$ cat src/rtl/car_cmd_tx_if.sv
// Button inputs and UART/status outputs of the car command transmitter.
// busy is high for exactly the cycles a frame occupies tx_pin; there is no back-pressure.
interface car_cmd_tx_if;
    logic        btn_fwd;
    logic        btn_back;
    logic        btn_left;
    logic        btn_right;
    logic        btn_center;
    logic        tx_pin;
    logic        busy;
    logic [7:0]  last_cmd;
    logic [15:0] cmd_count;
    logic [1:0]  state_dbg;

    modport master (
        output btn_fwd, btn_back, btn_left, btn_right, btn_center,
        input  tx_pin, busy, last_cmd, cmd_count, state_dbg
    );

    modport slave (
        input  btn_fwd, btn_back, btn_left, btn_right, btn_center,
        output tx_pin, busy, last_cmd, cmd_count, state_dbg
    );
endinterface

$ cat src/rtl/car_cmd_tx.sv
// Push-button to command-byte encoder with an 8N1 UART transmitter,
// change-triggered sends and auto-repeat while steering is held.
module car_cmd_tx #(
    parameter int SYS_CLK_FREQ  = 100_000_000,
    parameter int BAUD_RATE     = 921600,
    parameter int REPEAT_CYCLES = 5_000_000
) (
    input logic         sys_clk,
    input logic         rst_n,
    car_cmd_tx_if.slave bus
);
    localparam int BAUD_DIV = SYS_CLK_FREQ / BAUD_RATE;
    localparam int TW = (BAUD_DIV > 1) ? $clog2(BAUD_DIV) : 1;
    localparam int RW = (REPEAT_CYCLES > 1) ? $clog2(REPEAT_CYCLES) : 1;
    localparam logic [TW-1:0] TMR_LAST = TW'(BAUD_DIV - 1);
    localparam logic [RW-1:0] RPT_LAST = RW'(REPEAT_CYCLES - 1);

    localparam logic [2:0] M_FWD   = 3'b011;
    localparam logic [2:0] M_BACK  = 3'b110;
    localparam logic [2:0] M_HALT  = 3'b101;
    localparam logic [2:0] S_LEFT  = 3'b011;
    localparam logic [2:0] S_RIGHT = 3'b110;
    localparam logic [2:0] S_STR   = 3'b101;
    localparam logic [2:0] S_NONE  = 3'b000;

    typedef enum logic [1:0] {IDLE, START, DATA, STOP} state_t;
    state_t state, state_d;

    // Button order: {center, right, left, back, fwd}
    logic [4:0]    btn_meta, btn_sync;
    logic [2:0]    motor, servo, prev_servo, sent_motor;
    logic          prev_center, steer, prev_steer, trigger, load, tmr_last;
    logic [7:0]    cmd_byte, shifter;
    logic [TW-1:0] bit_tmr;
    logic [2:0]    bit_idx;
    logic [RW-1:0] rpt_cnt;
    logic          pending, tx_q, busy_q;
    logic [7:0]    last_cmd_q;
    logic [15:0]   cmd_count_q;

    always_ff @(posedge sys_clk or negedge rst_n) begin
        if (!rst_n) begin
            btn_meta <= '0;
            btn_sync <= '0;
        end else begin
            btn_meta <= {bus.btn_center, bus.btn_right, bus.btn_left, bus.btn_back, bus.btn_fwd};
            btn_sync <= btn_meta;
        end
    end

    always_comb begin
        motor = M_HALT;
        if (btn_sync[0] && !btn_sync[1])      motor = M_FWD;
        else if (btn_sync[1] && !btn_sync[0]) motor = M_BACK;
        servo = S_NONE;
        if (btn_sync[4])                      servo = S_STR;
        else if (btn_sync[2] && !btn_sync[3]) servo = S_LEFT;
        else if (btn_sync[3] && !btn_sync[2]) servo = S_RIGHT;
    end

    assign steer      = (servo == S_LEFT) || (servo == S_RIGHT);
    assign prev_steer = (prev_servo == S_LEFT) || (prev_servo == S_RIGHT);
    assign cmd_byte   = {motor, servo, 2'b00};

    // A direct left<->right swap keeps steer high, so it needs its own term.
    assign trigger = (motor != sent_motor)
                   || (btn_sync[4] && !prev_center)
                   || (steer && !prev_steer)
                   || (steer && prev_steer && (servo != prev_servo))
                   || (steer && (rpt_cnt == RPT_LAST));

    assign tmr_last = (bit_tmr == TMR_LAST);

    always_ff @(posedge sys_clk or negedge rst_n) begin
        if (!rst_n) state <= IDLE;
        else        state <= state_d;
    end

    always_comb begin
        state_d = state;
        load    = 1'b0;
        case (state)
            IDLE: begin
                if (pending || trigger) begin
                    load    = 1'b1;
                    state_d = START;
                end
            end
            START:   if (tmr_last) state_d = DATA;
            DATA:    if (tmr_last && (bit_idx == 3'd7)) state_d = STOP;
            STOP:    if (tmr_last) state_d = IDLE;
            default: state_d = IDLE;
        endcase
    end

    always_ff @(posedge sys_clk or negedge rst_n) begin
        if (!rst_n) begin
            prev_servo  <= S_NONE;
            prev_center <= 1'b0;
            rpt_cnt     <= '0;
            pending     <= 1'b0;
        end else begin
            prev_servo  <= servo;
            prev_center <= btn_sync[4];
            if (trigger || !steer) rpt_cnt <= '0;
            else                   rpt_cnt <= rpt_cnt + RW'(1);
            if (load)         pending <= 1'b0;
            else if (trigger) pending <= 1'b1;
        end
    end

    always_ff @(posedge sys_clk or negedge rst_n) begin
        if (!rst_n) begin
            tx_q        <= 1'b1;
            busy_q      <= 1'b0;
            last_cmd_q  <= 8'h00;
            cmd_count_q <= 16'h0000;
            sent_motor  <= M_HALT;
            shifter     <= 8'h00;
            bit_tmr     <= '0;
            bit_idx     <= 3'd0;
        end else if (load) begin
            shifter     <= cmd_byte;
            last_cmd_q  <= cmd_byte;
            sent_motor  <= motor;
            cmd_count_q <= cmd_count_q + 16'd1;
            tx_q        <= 1'b0;
            busy_q      <= 1'b1;
            bit_tmr     <= '0;
            bit_idx     <= 3'd0;
        end else if (state != IDLE) begin
            if (tmr_last) begin
                bit_tmr <= '0;
                case (state)
                    START: tx_q <= shifter[0];
                    DATA: begin
                        if (bit_idx == 3'd7) begin
                            tx_q <= 1'b1;
                        end else begin
                            tx_q    <= shifter[1];
                            shifter <= {1'b0, shifter[7:1]};
                            bit_idx <= bit_idx + 3'd1;
                        end
                    end
                    STOP:    busy_q <= 1'b0;
                    default: tx_q <= 1'b1;
                endcase
            end else begin
                bit_tmr <= bit_tmr + TW'(1);
            end
        end
    end

    assign bus.tx_pin    = tx_q;
    assign bus.busy      = busy_q;
    assign bus.last_cmd  = last_cmd_q;
    assign bus.cmd_count = cmd_count_q;
    assign bus.state_dbg = state;
endmodule

$ cat src/flat_wrapper.sv
// flat-port wrapper written by rule: the top's interface ports become plain ports
module car_cmd_tx_flat 
#(
    parameter int SYS_CLK_FREQ  = 100_000_000,
    parameter int BAUD_RATE     = 921600,
    parameter int REPEAT_CYCLES = 5_000_000
)
  (sys_clk, rst_n, bus_btn_fwd, bus_btn_back, bus_btn_left, bus_btn_right, bus_btn_center, bus_tx_pin, bus_busy, bus_last_cmd, bus_cmd_count, bus_state_dbg);
  car_cmd_tx_if bus_i ();
  input logic sys_clk;
  input logic rst_n;
  input wire logic [$bits(bus_i.btn_fwd)-1:0] bus_btn_fwd;
  input wire logic [$bits(bus_i.btn_back)-1:0] bus_btn_back;
  input wire logic [$bits(bus_i.btn_left)-1:0] bus_btn_left;
  input wire logic [$bits(bus_i.btn_right)-1:0] bus_btn_right;
  input wire logic [$bits(bus_i.btn_center)-1:0] bus_btn_center;
  output wire logic [$bits(bus_i.tx_pin)-1:0] bus_tx_pin;
  output wire logic [$bits(bus_i.busy)-1:0] bus_busy;
  output wire logic [$bits(bus_i.last_cmd)-1:0] bus_last_cmd;
  output wire logic [$bits(bus_i.cmd_count)-1:0] bus_cmd_count;
  output wire logic [$bits(bus_i.state_dbg)-1:0] bus_state_dbg;
  assign bus_i.btn_fwd = bus_btn_fwd;
  assign bus_i.btn_back = bus_btn_back;
  assign bus_i.btn_left = bus_btn_left;
  assign bus_i.btn_right = bus_btn_right;
  assign bus_i.btn_center = bus_btn_center;
  assign bus_tx_pin = bus_i.tx_pin;
  assign bus_busy = bus_i.busy;
  assign bus_last_cmd = bus_i.last_cmd;
  assign bus_cmd_count = bus_i.cmd_count;
  assign bus_state_dbg = bus_i.state_dbg;
  car_cmd_tx #(.SYS_CLK_FREQ(SYS_CLK_FREQ), .BAUD_RATE(BAUD_RATE), .REPEAT_CYCLES(REPEAT_CYCLES)) u_core (.sys_clk(sys_clk), .rst_n(rst_n), .bus(bus_i));
endmodule
$ cat config.mk
export PLATFORM = asap7
export DESIGN_NAME = car_cmd_tx_flat
export DESIGN_NICKNAME = d
export VERILOG_FILES = /design/src/rtl/car_cmd_tx_if.sv /design/src/rtl/car_cmd_tx.sv /design/src/flat_wrapper.sv
export SDC_FILE = /design/constraint.sdc
export NUM_CORES = 1
export LEC_CHECK = 0
export ABC_AREA = 1
export BUFFER_PORTS_ARGS = -buffer_cell BUFx2_ASAP7_75t_R
export CAP_MARGIN = 20
export CORE_MARGIN = 3
export CORE_UTILIZATION = 50
export CORNER = TC
export DETAILED_ROUTE_END_ITERATION = 7
export PLACE_DENSITY = 0.73
export SYNTH_ARGS = -nofsm -noshare
export SYNTH_HDL_FRONTEND = slang
export SYNTH_SLANG_ARGS = --single-unit
$ cat constraint.sdc
# times in ps, capacitances in fF
create_clock -name sys_clk -period 310 [get_ports sys_clk]
set_input_delay 15.5 -clock sys_clk [delete_from_list [all_inputs] [get_ports sys_clk]]
set_output_delay 15.5 -clock sys_clk [all_outputs]
set_load 2 [all_outputs]
# Word-level counts from Yosys, hierarchy flattened
# Cells that the tools add are included.
totals:
  romBits: 0
  latchBits: 0
  wordCells: 110
  reg_bits: 85
  in_bits: 7
  ram_bits: 0
  n_memories: 0
classes:
  add_sub_neg: 4
  div: 0
  muxes: 37
  reduce_logical: 36
  mul: 0
  bitwise: 0
  order_cmp: 0
  eq_ne: 18
  shifts: 0
op_table:
  columns: ["cell", "n"]
  rows:
  - ["$mux 8", 5]
  - ["$mux 3", 9]
  - ["$add 23x1->23 const B", 1]
  - ["$eq 23x23->1 const B", 1]
  - ["$mux 23", 1]
  - ["$mux 7", 3]
  - ["$add 16x1->16 const B", 1]
  - ["$mux 1", 12]
  - ["$ne 2x1->1 const B", 6]
  - ["$reduce_bool 2->1", 6]
  - ["$logic_and 1x1->1", 10]
  - ["$mux 2", 5]
  - ["$eq 3x3->1 const B", 3]
  - ["$logic_or 1x1->1", 8]
  - ["$pmux 2 s4", 1]
  - ["$reduce_and 4->1", 2]
  - ["$add 7x1->7 const B", 1]
  - ["$eq 7x7->1 const B", 1]
  - ["$logic_not 1->1", 7]
  - ["$eq 3x2->1 const B", 2]
  - ["$ne 3x3->1", 2]
  - ["$reduce_and 3->1", 2]
  - ["$eq 2x2->1 const B", 2]
  - ["$add 3x1->3 const B", 1]
  - ["other kinds (3)", 3]

# Logic depth before layout (Yosys ltp)
# Gate-level depths: netlist (run 1).
logic_depth:
  ltp_word: 16
  mapped_depth: 12
  mapped_depth_nobuf: 12

# Least setup slack after synthesis (run 1)
# No wires, ideal clock.
synth_timing:
  kind: "register -> register"
  from: "register u_core.btn_sync[0]"
  to: "register u_core.cmd_count_q[14] (netlist: u_core.bus.cmd_count[14])"
  setup_ps: 28.3
  path_buffers: 1
  path_stages_with_launch: 11
  period_less_slack_ps: 322.7
  required_ps: 281.7
  path_slack_ps: -12.7
  arrival_time_ps: 294.4
  cell_sequence: "DFFASRHQNx1 -> INVx2 -> NAND2x2 -> NAND2x1 -> XOR2x1 -> NAND3x1 -> AOI21x1 -> AOI21x1 -> BUFx3 -> OAI21x1 -> OAI21x1"
synth_between:
  elab_chain_len: 12
  elab_cells_between_ends: 13
  classes_between: "eq/ne (1); mux (4); reduce/logical (8)"
synth_lines:
  columns: ["item", "line", "rtl"]
  rows:
  - ["start: declaration", "car_cmd_tx.sv:30", "logic [4:0] btn_meta, btn_sync;"]
  - ["start signal: assignment", "car_cmd_tx.sv:47", "btn_sync <= btn_meta;"]
  - ["$logic_not 1->1", "car_cmd_tx.sv:54", "else if (btn_sync[1] && !btn_sync[0]) motor = M_BACK;"]
  - ["$logic_and 1x1->1", "car_cmd_tx.sv:54", null]
  - ["$mux 2", "car_cmd_tx.sv:54", null]
  - ["$mux 3 *", "car_cmd_tx.sv:53", "if (btn_sync[0] && !btn_sync[1]) motor = M_FWD;"]
  - ["$ne 3x3->1 *", "car_cmd_tx.sv:66", "assign trigger = (motor != sent_motor)"]
  - ["$logic_or 1x1->1 *", "car_cmd_tx.sv:67", "|| (btn_sync[4] && !prev_center)"]
  - ["$logic_or 1x1->1 *", "car_cmd_tx.sv:68", "|| (steer && !prev_steer)"]
  - ["$logic_or 1x1->1 *", "car_cmd_tx.sv:69", "|| (steer && prev_steer && (servo != prev_servo))"]
  - ["$logic_or 1x1->1 *", "car_cmd_tx.sv:70", "|| (steer && (rpt_cnt == RPT_LAST));"]
  - ["$logic_or 1x1->1 *", "car_cmd_tx.sv:84", "if (pending || trigger) begin"]
  - ["$mux 1 *", "car_cmd_tx.sv:84", null]
  - ["$mux 1 *", "car_cmd_tx.sv:82", "case (state)"]
  - ["end signal: assignment", "car_cmd_tx.sv:126", "cmd_count_q <= cmd_count_q + 16'd1;"]
  - ["end: declaration", "car_cmd_tx.sv:39", "logic [15:0] cmd_count_q;"]
# Mark *: on every way between the ends. The rest lies on a longest branch, timed or not.
# A chain may end at the register's enable or synchronous reset.

# Worst setup path after layout (run 1)
layout_timing:
  from: "register u_core.btn_sync[0]"
  to: "register u_core.cmd_count_q[12] (netlist: u_core.bus.cmd_count[12])"
# Same word-level chain as after synthesis.

==> results.ini, run 1 <==
[grt]
grt_pass1_vias=4246
grt_pass1_wl_mm=1.97
grtUsageTotal_pct=4.91
grt.overflow.total=0
grt_start_max_net_pins=32

[setup_path]
cp.arrival_ps=360
reg2reg_slack_ps=-2
r2r_cells=10
cp_data_required_time_ps=358
setup.worst_path.start=u_core.btn_sync[0]$_DFF_PN0_
r2r_start=u_core.btn_sync[0]$_DFF_PN0_
cp_max_fo=4
start_kind=register
reg2reg_to=u_core.bus.cmd_count[12]$_DFFE_PN0P_
crit_type=register to register
cp-end-kind=register

[route]
vias_per_cell=5.87
highest_layer=M5
routedLengthm2_um=415
wl_mm=1.20
drtIter0Drc=83
dr_wl_m4_um=113
ant_nets=0
routedWlPerCell_um=1.59
drcViolationCount=0
routed-wl-m3_um=644
drt_first_pass_iters=4
dr_total_vias=4441

[status]
status=complete, but fails checks
violations=negative setup slack

[sta]
final-max-slew-violation-count=0
clock.fmax_mhz=3200
period_needed_ps=312
setup_tns_ps=-7.60
fin_worst_skew_ps=5.07
maxSlewHeadroom_pct=57.3
worst_pin_slew_ps=137
layout_setup_ws_ps=-2.39
finalCritPeriodShare_pct=101
setup_viol=7
hold_viol_final=0
rsz0062_at_grt=yes

[floorplanning]
fp.dieH_um=17.5
start_util_pct=52.0
ioPinCount=35
fp.dieW_um=17.5
rows=41
core-area_um2=127
die_area_um2=306

[clock_network]
htree_levels=3
cts_root_buf=BUFx4
clock_latency_ps=66
cts.clk_slew.worst_paths_ps=25
clock-sinks=84
clock_path_buffers=2
cts_tree=done
cts_made_buffers=9

[final_layout]
final_cells=756
layout.area.seq_um2=31.8
area_growth_pct=26.8
fin_util_pct=66.0
antenna_cells=0
drive_gt1_share_pct=30.9
nets=677
multi_input_area_um2=29.8
fillers=691

[place]
place_ws_ps=-8.17
place_hpwl_um=888
dp.cells=701
io_buffers=32
gp_congestion=0.548

[synth]
synth.area.top_cells=DFFASRHQNx1 48%, NOR2x1 8.1%, NAND2x1 7.8%, INVx1 5.5%, XOR2x2 4.1%
synth_top_area_share_pct=48.3
ys_warn_count=1
synth.distinct_cells=29
synthCells=472
post_synth.cell_area_avg_um2=0.140
ys_ff_latch=84
netlist_area_um2=65.9
yosysSeqAreaShare_pct=48.3
synth_top_cell_by_area=DFFASRHQNx1

[power]
p_leak_nw=70.4
ir_drop_mv=2.36
finalPower_w=0.000440
power_density_nw_per_um2=5260

[run]
drv_cap=0

[min_path]
hold_class=primary input to async pin

==> synth_stat cells <==
cell / number
NAND2x2: 4
AO32x1: 1
XNOR2x2: 1
XOR2x1: 1
XOR2x2: 17
AO22x1: 2
OA21x2: 10
AND2x2: 16
BUFx2: 7
NOR2x1: 61
BUFx6f: 2
NOR3x1: 3
TIELOx1: 1
AOI21x1: 18
OR2x2: 2
BUFx3: 4
AND3x1: 19
AO21x1: 26
OR3x1: 12
OR4x1: 2
NAND3x1: 8
NAND2x1: 59
DFFASRHQNx1: 84
INVx2: 6
AND3x4: 1
OAI21x1: 20
INVx1: 83
TIEHIx1: 1
NOR2x2: 1
==> routing by layer <==
layer	global-route usage, %	up-vias
M4	1.93	39
M2	9.78	2447
M3	10.6	205
M6	0	0
M5	1.46	0
M7	0	-
M1	-	1750
==> power by group <==
part           switching, W  internal, W  leakage, nW  total (W)
sequential       0.00000213     0.000202         13.1   0.000204
combinational     0.0000242    0.0000115         55.1  0.0000358
clock              0.000109    0.0000914         2.11   0.000200
total              0.000135     0.000304         70.4   0.000440
==> cells by family (layout without fill, tap and decap cells) <==
kind of cell	after synthesis	count (layout)	share of synthesized area (%)
simple gates	188	188	26.8
buf+inv	102	220	7.79
other cells	2	86	0.133
flops	84	84	48.3
xor+xnor	19	19	4.64
compound gates	77	77	12.3
==> state kept, by name, summed over array words and instances (netlist names) <==
signal / flops
u_core.bit_idx: 3
u_core.pending: 1
u_core.sent_motor: 3
u_core.btn_meta: 5
u_core.bus.state_dbg: 2
u_core.bit_tmr: 7
u_core.btn_sync: 5
u_core.prev_servo: 3
u_core.shifter: 8
u_core.bus.busy: 1
u_core.prev_center: 1
u_core.bus.tx_pin: 1
u_core.bus.cmd_count: 16
u_core.bus.last_cmd: 5
u_core.rpt_cnt: 23
==> critical path: stages, from the launching register on <==
cell and delay, ps:
DFFASRHQNx1 78, INVx2 18, NAND2x2 14, NAND2x2 18
XOR2x2 31, NOR3x1 16, OAI21x1 15, OAI21x1 24
BUFx6f 28, NOR2x2 15, XOR2x2 36
==> metrics by stage <==
stage	hold slack (ps)	instance area, µm²
final	15.4	83.6
after CTS	14.4	81.9
after floorplan	-11.2	69.6
after global routing	13.7	83.6
after detailed placement	21.1	77.4
after global placement	21.0	77.4
==> what timing repair did <==
action | 4_1_cts | 5_1_grt
setup endpoints to repair | 26 | 45
endpoints found under the hold margin | 36 | 0
hold buffers | 25 | 0
setup buffers | 6 | 7
gates cloned | 0 | 2
gates resized for setup | 8 | 24
pin swaps | 3 | 7
==> cell type report <==
class                           count  share of cell area (%)
Clock buffer                       12                    1.76
Inverter                           89                    4.85
Multi-Input combinational cell    284                    35.6
Sequential cell                    84                    38.1
Timing Repair Buffer              116                    12.1
Clock inverter                      3                   0.279
Tie cell                           86                    4.50
Tap cell                           82                    2.86
==> placed cells by master (no fill, tap or decap), types with 19 or more instances in the layout <==
master	netlist	routed
BUFx3	4	45
NAND2x1	59	54
NOR2x1	61	55
BUFx2	7	57
OAI21x1	20	20
DFFASRHQNx1	84	84
INVx1	83	78
AO21x1	26	26
AND3x1	19	19
TIEHIx1	1	84
==> how the worst max path moves through the flow <==
stage                                      endpoint  slack [ps]  cells after the start
2_1_floorplan         u_core.shifter[7]$_DFFE_PN0P_         -11                     10
3_3_place_gp          u_core.bit_tmr[5]$_DFFE_PN0P_          -3                     11
3_5_place_dp   u_core.bus.cmd_count[12]$_DFFE_PN0P_          -8                     10
4_1_cts        u_core.bus.cmd_count[15]$_DFFE_PN0P_          -3                     11
5_1_grt               u_core.bus.tx_pin$_DFFE_PN1P_         -11                     12
6_report       u_core.bus.cmd_count[12]$_DFFE_PN0P_          -2                     10
(Power assumes the default switching activity.)
==> run 2, diff against run 1 <==
Settings changed: CORE_UTILIZATION 50 to 40, CTS_CLUSTER_DIAMETER from default to 25, PLACE_DENSITY 0.73 to default.
==> results.ini, run 2 (synthesized netlist as in run 1, its figures left out) <==
[final_layout]
most-common-layout-cells=84 x DFFASRHQNx1, 84 x TIEHIx1, 80 x INVx1, 57 x BUFx2, 55 x NAND2x1
nets=680  ; +0.44%
antenna_cells=0  ; unchanged
area_growth_pct=27.6
fin_util_pct=52.9  ; -13 points
regMostFlops=u_core.rpt_cnt
largest_reg_flops=23  ; unchanged
drive_gt1_share_pct=31.0  ; +0.16 points
final_cells=769  ; +1.7%

[setup_path]
timing.critical_path.cells=BUFx3 -> NAND2x2 -> XNOR2x2 -> INVx2 -> NAND3x1 -> AOI21x1 -> AOI21x1 -> BUFx6f -> NOR2x2 -> NAND2x1 -> NOR2x1
cp_common_cell=AOI21x1
cp_max_fo=7  ; +3
cp_slowest_cell=DFFASRHQNx1
start_kind=register
cp-end-kind=register
crit_type=register to register
cp_slowest_stage_delay_ps=69  ; -9 ps
cp.arrival_ps=361  ; about the same
cp_data_required_time_ps=356  ; -2 ps
setup.worst_path.start=u_core.btn_sync[1]$_DFF_PN0_
r2r_start=u_core.btn_sync[1]$_DFF_PN0_

[place]
dp.cells=717  ; +2.3%
place_hpwl_um=910  ; +2.5%
gp_congestion=0.528  ; -3.6%
io_buffers=32  ; unchanged

[clock_network]
cts_tree=done
htree_levels=3  ; unchanged
clock_latency_ps=65  ; about the same
cts_root_buf=BUFx4
clock_path_buffers=2  ; unchanged
cts_made_buffers=9  ; unchanged
cts.clk_slew.worst_paths_ps=25  ; about the same
clock-sinks=84  ; unchanged

[route]
routed-wl-m3_um=614  ; -4.7%
routedLengthm2_um=457  ; +10%
routedWlPerCell_um=1.55  ; -2.4%
drcViolationCount=0  ; unchanged
ant_nets=0  ; unchanged
drt_first_pass_iters=4  ; unchanged
dr_wl_m4_um=85  ; -25%
wl_mm=1.19  ; -0.75%
dr_total_vias=4374  ; -1.5%
vias_per_cell=5.69  ; -3.2%
drtIter0Drc=66  ; -20%

[sta]
worst_pin_slew_ps=102  ; -35.0 ps
period_needed_ps=315  ; +2.33 ps
finalCritPeriodShare_pct=102  ; +0.75 points
rsz0062_at_grt=yes
final-max-slew-violation-count=0  ; unchanged
hold_viol_final=0  ; unchanged
fin_worst_skew_ps=4.54  ; -0.527 ps
setup_viol=10  ; +3
maxSlewHeadroom_pct=68.2  ; +11 points
layout_setup_ws_ps=-4.71  ; -2.33 ps
clock.fmax_mhz=3180  ; -0.74%

[grt]
grt_pass1_wl_mm=1.95  ; -0.71%
grt_start_max_net_pins=52  ; +63%
grt_pass1_vias=4175  ; -1.7%
grtUsageTotal_pct=4.13  ; -0.78 points
grt.overflow.total=0  ; unchanged

[power]
power_density_nw_per_um2=5190  ; -1.4%
finalPower_w=0.000436  ; -0.74%
ir_drop_mv=2.00  ; -15%
p_leak_nw=70.7  ; +0.45%

[floorplanning]
die_area_um2=355  ; +16%
core-area_um2=159  ; +25%
ioPinCount=35  ; unchanged
rows=46  ; +12%
fp.dieW_um=18.8  ; +7.8%
start_util_pct=41.5  ; -11 points
fp.dieH_um=18.8  ; +7.8%

[run]
drv_cap=0  ; unchanged

[status]
status=complete, but fails checks
violations=negative setup slack

[min_path]
hold_class=primary input to async pin

[run 2: worst paths after layout]
kind,to,slack [ps],cells past startpoint
setup / recovery,u_core.bit_tmr[5]$_DFFE_PN0P_,-5,11
hold / removal,u_core.bit_idx[1]$_DFFE_PN0P_,3,4
setup reg to reg,u_core.bit_tmr[5]$_DFFE_PN0P_,-5,11
hold reg to reg,u_core.btn_sync[2]$_DFF_PN0_,46,1
max in group asynchronous,u_core.bus.tx_pin$_DFFE_PN1P_,235,4
min in group sys_clk,u_core.btn_meta[1]$_DFF_PN0_,18,5
[run 2: metal layers]
layer | global-route usage [%] | part of all wire [%]
M3 | 8.56 | 51
M7 | 0 | 0
M4 | 1.48 | 7.1
M5 | 1.37 | 3.0
M2 | 8.59 | 38
M6 | 0 | 0
[run 2: cell type report]
cell class / instances / area (µm²)
Tap cell: 92 / 2.68
Multi-Input combinational cell: 284 / 29.8
Inverter: 89 / 4.02
Tie cell: 86 / 3.76
Fill cell: 833 / 74.8
Clock buffer: 14 / 1.59
Timing Repair Buffer: 119 / 10.3
Sequential cell: 84 / 31.8
Clock inverter: 1 / 0.0729
[run 2: repair_timing]
action / CTS / global route
setup buffers: 7 / 6
cloned: 0 / 1
endpoints found under the setup margin: 31 / 42
hold buffers: 23 / 0
hold endpoints to repair: 24 / 0
pin swaps: 6 / 13
resized for setup: 11 / 18
[run 2: worst max-delay path: cells and delay by family (launching register included)]
family,cells,cell delay (ps)
AO/OA/AOI/OAI,2,45
buffers and inverters,3,69
flip-flops,1,69
AND/OR/NAND/NOR,5,67
XOR/XNOR,1,43
[run 2: through the flow]
| step | setup TNS, ps | area (µm²) | worst slack [ps] | hold slack, ps |
|---|---|---|---|---|
| after floorplan | -60.4 | 69.6 | -11.0 | -11.2 |
| after global placement | -58.2 | 78.1 | -9.09 | 21.1 |
| after detailed placement | -109 | 78.1 | -10.4 | 21.1 |
| after CTS | -21.3 | 82.7 | -6.18 | 1.84 |
| after global routing | -361 | 84.1 | -16.5 | 2.62 |
| final | -24.6 | 84.1 | -4.71 | 2.68 |
[run 2: power breakdown]
part	leakage (nW)	switching [W]	internal [W]	total, W
clock network	2.00	0.000105	0.0000921	0.000197
registers	13.1	0.00000194	0.000202	0.000204
logic	55.5	0.0000243	0.0000117	0.0000361
total	70.7	0.000131	0.000305	0.000436
==> run 3, diff against run 2 <==
Settings changed: CORE_UTILIZATION 40 to 45, PLACE_DENSITY from default to 0.67.
==> results.ini, run 3 (synthesized netlist as in run 1, its figures left out) <==
[final_layout]
fillers=751  ; -9.8%
final_cells=760  ; -1.2%
multi_input_area_um2=29.8  ; about the same
antenna_cells=0  ; unchanged
layout.area.seq_um2=31.8  ; unchanged
postLayoutCellArea_um2=83.8  ; -0.42%
largest_reg_flops=23  ; unchanged
drive_gt1_share_pct=30.4  ; -0.60 points
area_growth_pct=27.1
most-common-layout-cells=84 x DFFASRHQNx1, 84 x TIEHIx1, 81 x INVx1, 58 x BUFx2, 57 x NAND2x1
regMostFlops=u_core.rpt_cnt
fin_util_pct=59.9  ; +7.0 points
nets=677  ; -0.44%

[sta]
clock.fmax_mhz=3120  ; -1.8%
period_needed_ps=321  ; +5.83 ps
rsz0062_at_grt=yes
hold_viol_final=0  ; unchanged
finalCritPeriodShare_pct=103  ; +1.9 points
hold_ws_ps=14.7  ; +12.0 ps
maxSlewHeadroom_pct=65.2  ; -3.0 points
worst_pin_slew_ps=111  ; +9.67 ps
final-max-slew-violation-count=0  ; unchanged
layout_setup_ws_ps=-10.5  ; -5.83 ps
fin_worst_skew_ps=4.43  ; -0.106 ps
setup_viol=22  ; +12
setup_tns_ps=-114  ; -89.8 ps

[clock_network]
cts_tree=done
cts_root_buf=BUFx4
htree_levels=3  ; unchanged
cts_made_buffers=9  ; unchanged
clock_latency_ps=65  ; about the same
clock_path_buffers=2  ; unchanged
clock-sinks=84  ; unchanged
cts.clk_slew.worst_paths_ps=26  ; about the same

[min_path]
hold_class=primary input to async pin

[route]
wl_mm=1.19  ; about the same
vias_per_cell=5.75  ; +1.0%
ant_nets=0  ; unchanged
dr_total_vias=4367  ; -0.16%
routedWlPerCell_um=1.57  ; +1.1%
drtIter0Drc=56  ; -15%
drt_first_pass_iters=4  ; unchanged
drcViolationCount=0  ; unchanged

[setup_path]
cp_max_fo=6  ; -1
start_kind=register
cp.arrival_ps=367  ; +6 ps
cp.depth=10  ; -1
crit_type=register to register
timing.critical_path.cells=INVx2 -> NAND2x2 -> XNOR2x2 -> INVx2 -> NAND3x1 -> AOI21x1 -> AOI21x1 -> BUFx3 -> AND2x2 -> AO21x1
cp-end-kind=register
r2r_cells=10  ; -1
cp_data_required_time_ps=357  ; about the same
cp_slowest_cell=DFFASRHQNx1
cp_slowest_stage_delay_ps=80  ; +11 ps
critical_path_buf_inv_count=3  ; unchanged
cp_top_family=flip-flops

[power]
p_leak_nw=70.4  ; -0.35%
internal_power_w=0.000298  ; -2.6%
clockPowerShare_pct=44.6  ; -0.5 points
p_seq_share_pct=47.0  ; +0.4 points
ir_drop_mv=2.43  ; +21%
power_density_nw_per_um2=5170  ; -0.24%
switching_share_pct=31.4  ; +1.3 points
pwr-share-comb_pct=8.4  ; about the same
p_sw_w=0.000136  ; +3.8%

[grt]
grt_pass1_vias=4271  ; +2.3%
grt.overflow.total=0  ; unchanged
grtUsageTotal_pct=4.58  ; +0.45 points
m4_usage_pct=2.09  ; +0.61 points
grt_pass1_wl_mm=1.97  ; +0.87%
grt_use_m3_pct=9.91  ; +1.3 points
busiest_layer=M3
grt_start_max_net_pins=34  ; -35%
use_m2_pct=9.21  ; +0.62 points

[floorplanning]
die_area_um2=328  ; -7.7%
start_util_pct=47.1  ; +5.7 points
rows=43  ; -6.5%
fp.dieH_um=18.1  ; -3.9%
ioPinCount=35  ; unchanged
core-area_um2=140  ; -12%
fp.dieW_um=18.1  ; -3.9%

[place]
gp_congestion=0.533  ; +0.95%
io_buffers=32  ; unchanged
place_hpwl_um=905  ; -0.55%
dp.cells=712  ; -0.70%
place_area_um2=78.3  ; +0.26%

[status]
violations=negative setup slack
status=complete, but fails checks

[run]
drv_cap=0  ; unchanged

[run 3: cell count changes in the layout (fill, tap and decap cells not counted), moves of 2 or more]
cell     change
INVx4        +2
NAND2x2      -2
BUFx6f       +3
BUFx3        -7
BUFx8        -2
NAND2x1      +2
[run 3: worst paths after layout]
check | startpoint | endpoint | slack (ps)
max | u_core.btn_sync[0]$_DFF_PN0_ | u_core.shifter[6]$_DFFE_PN0P_ | -11
max in group asynchronous | rst_n | u_core.bit_idx[2]$_DFFE_PN0P_ | 240
min in group sys_clk | bus_btn_center | u_core.btn_meta[4]$_DFF_PN0_ | 16
min reg2reg | u_core.btn_meta[4]$_DFF_PN0_ | u_core.btn_sync[4]$_DFF_PN0_ | 46
max reg2reg | u_core.btn_sync[0]$_DFF_PN0_ | u_core.shifter[6]$_DFFE_PN0P_ | -11
min | rst_n | u_core.rpt_cnt[2]$_DFF_PN0_ | 15
[run 3: power by group through the flow]
| stage | combinational, W | sequential (W) | clock, W |
|---|---|---|---|
| after global routing | 0.0000390 | 0.000204 | 0.000206 |
| after CTS | 0.0000357 | 0.000204 | 0.000197 |
| final | 0.0000363 | 0.000204 | 0.000194 |
| after global placement | 0.0000292 | 0.000210 | 0 |
| after detailed placement | 0.0000297 | 0.000210 | 0 |
| after floorplan | 0.0000185 | 0.000210 | 0 |
[run 3: routing by layer]
layer,share of wire (%),routed length [µm]
M7,0,0
M6,0,0
M5,1.9,23
M4,7.6,90
M3,54,638
M2,37,440
[run 3: timing repair]
action	CTS	global route
pin swaps	9	10
resized for setup	14	12
endpoints found under the setup margin	35	48
setup buffers	3	4
gates cloned	1	0
hold buffers	25	0
hold endpoints to repair	32	0
[run 3: area by class of cell]
class	instances	share of cell area, %
timing repair buffer	116	12.2
multi-input combinational	284	35.6
tap	86	2.99
inverter	89	4.79
clock inverter	3	0.296
clock buffer	12	1.64
sequential	84	38.0
tie	86	4.49
[run 3: through the flow]
stage / total power, W / setup slack (ps)
CTS: 0.000436 / -7.63
global route: 0.000449 / -17.6
global placement: 0.000239 / -10.1
floorplan: 0.000229 / -11.0
finish: 0.000434 / -10.5
detailed placement: 0.000240 / -17.4
[run 3: worst register-to-register path, stage by stage (launching register included)]
cell and delay [ps]:
DFFASRHQNx1 80, INVx2 19, NAND2x2 15, XNOR2x2 36, INVx2 9, NAND3x1 18, AOI21x1 16, AOI21x1 31
BUFx3 36, AND2x2 25, AO21x1 17
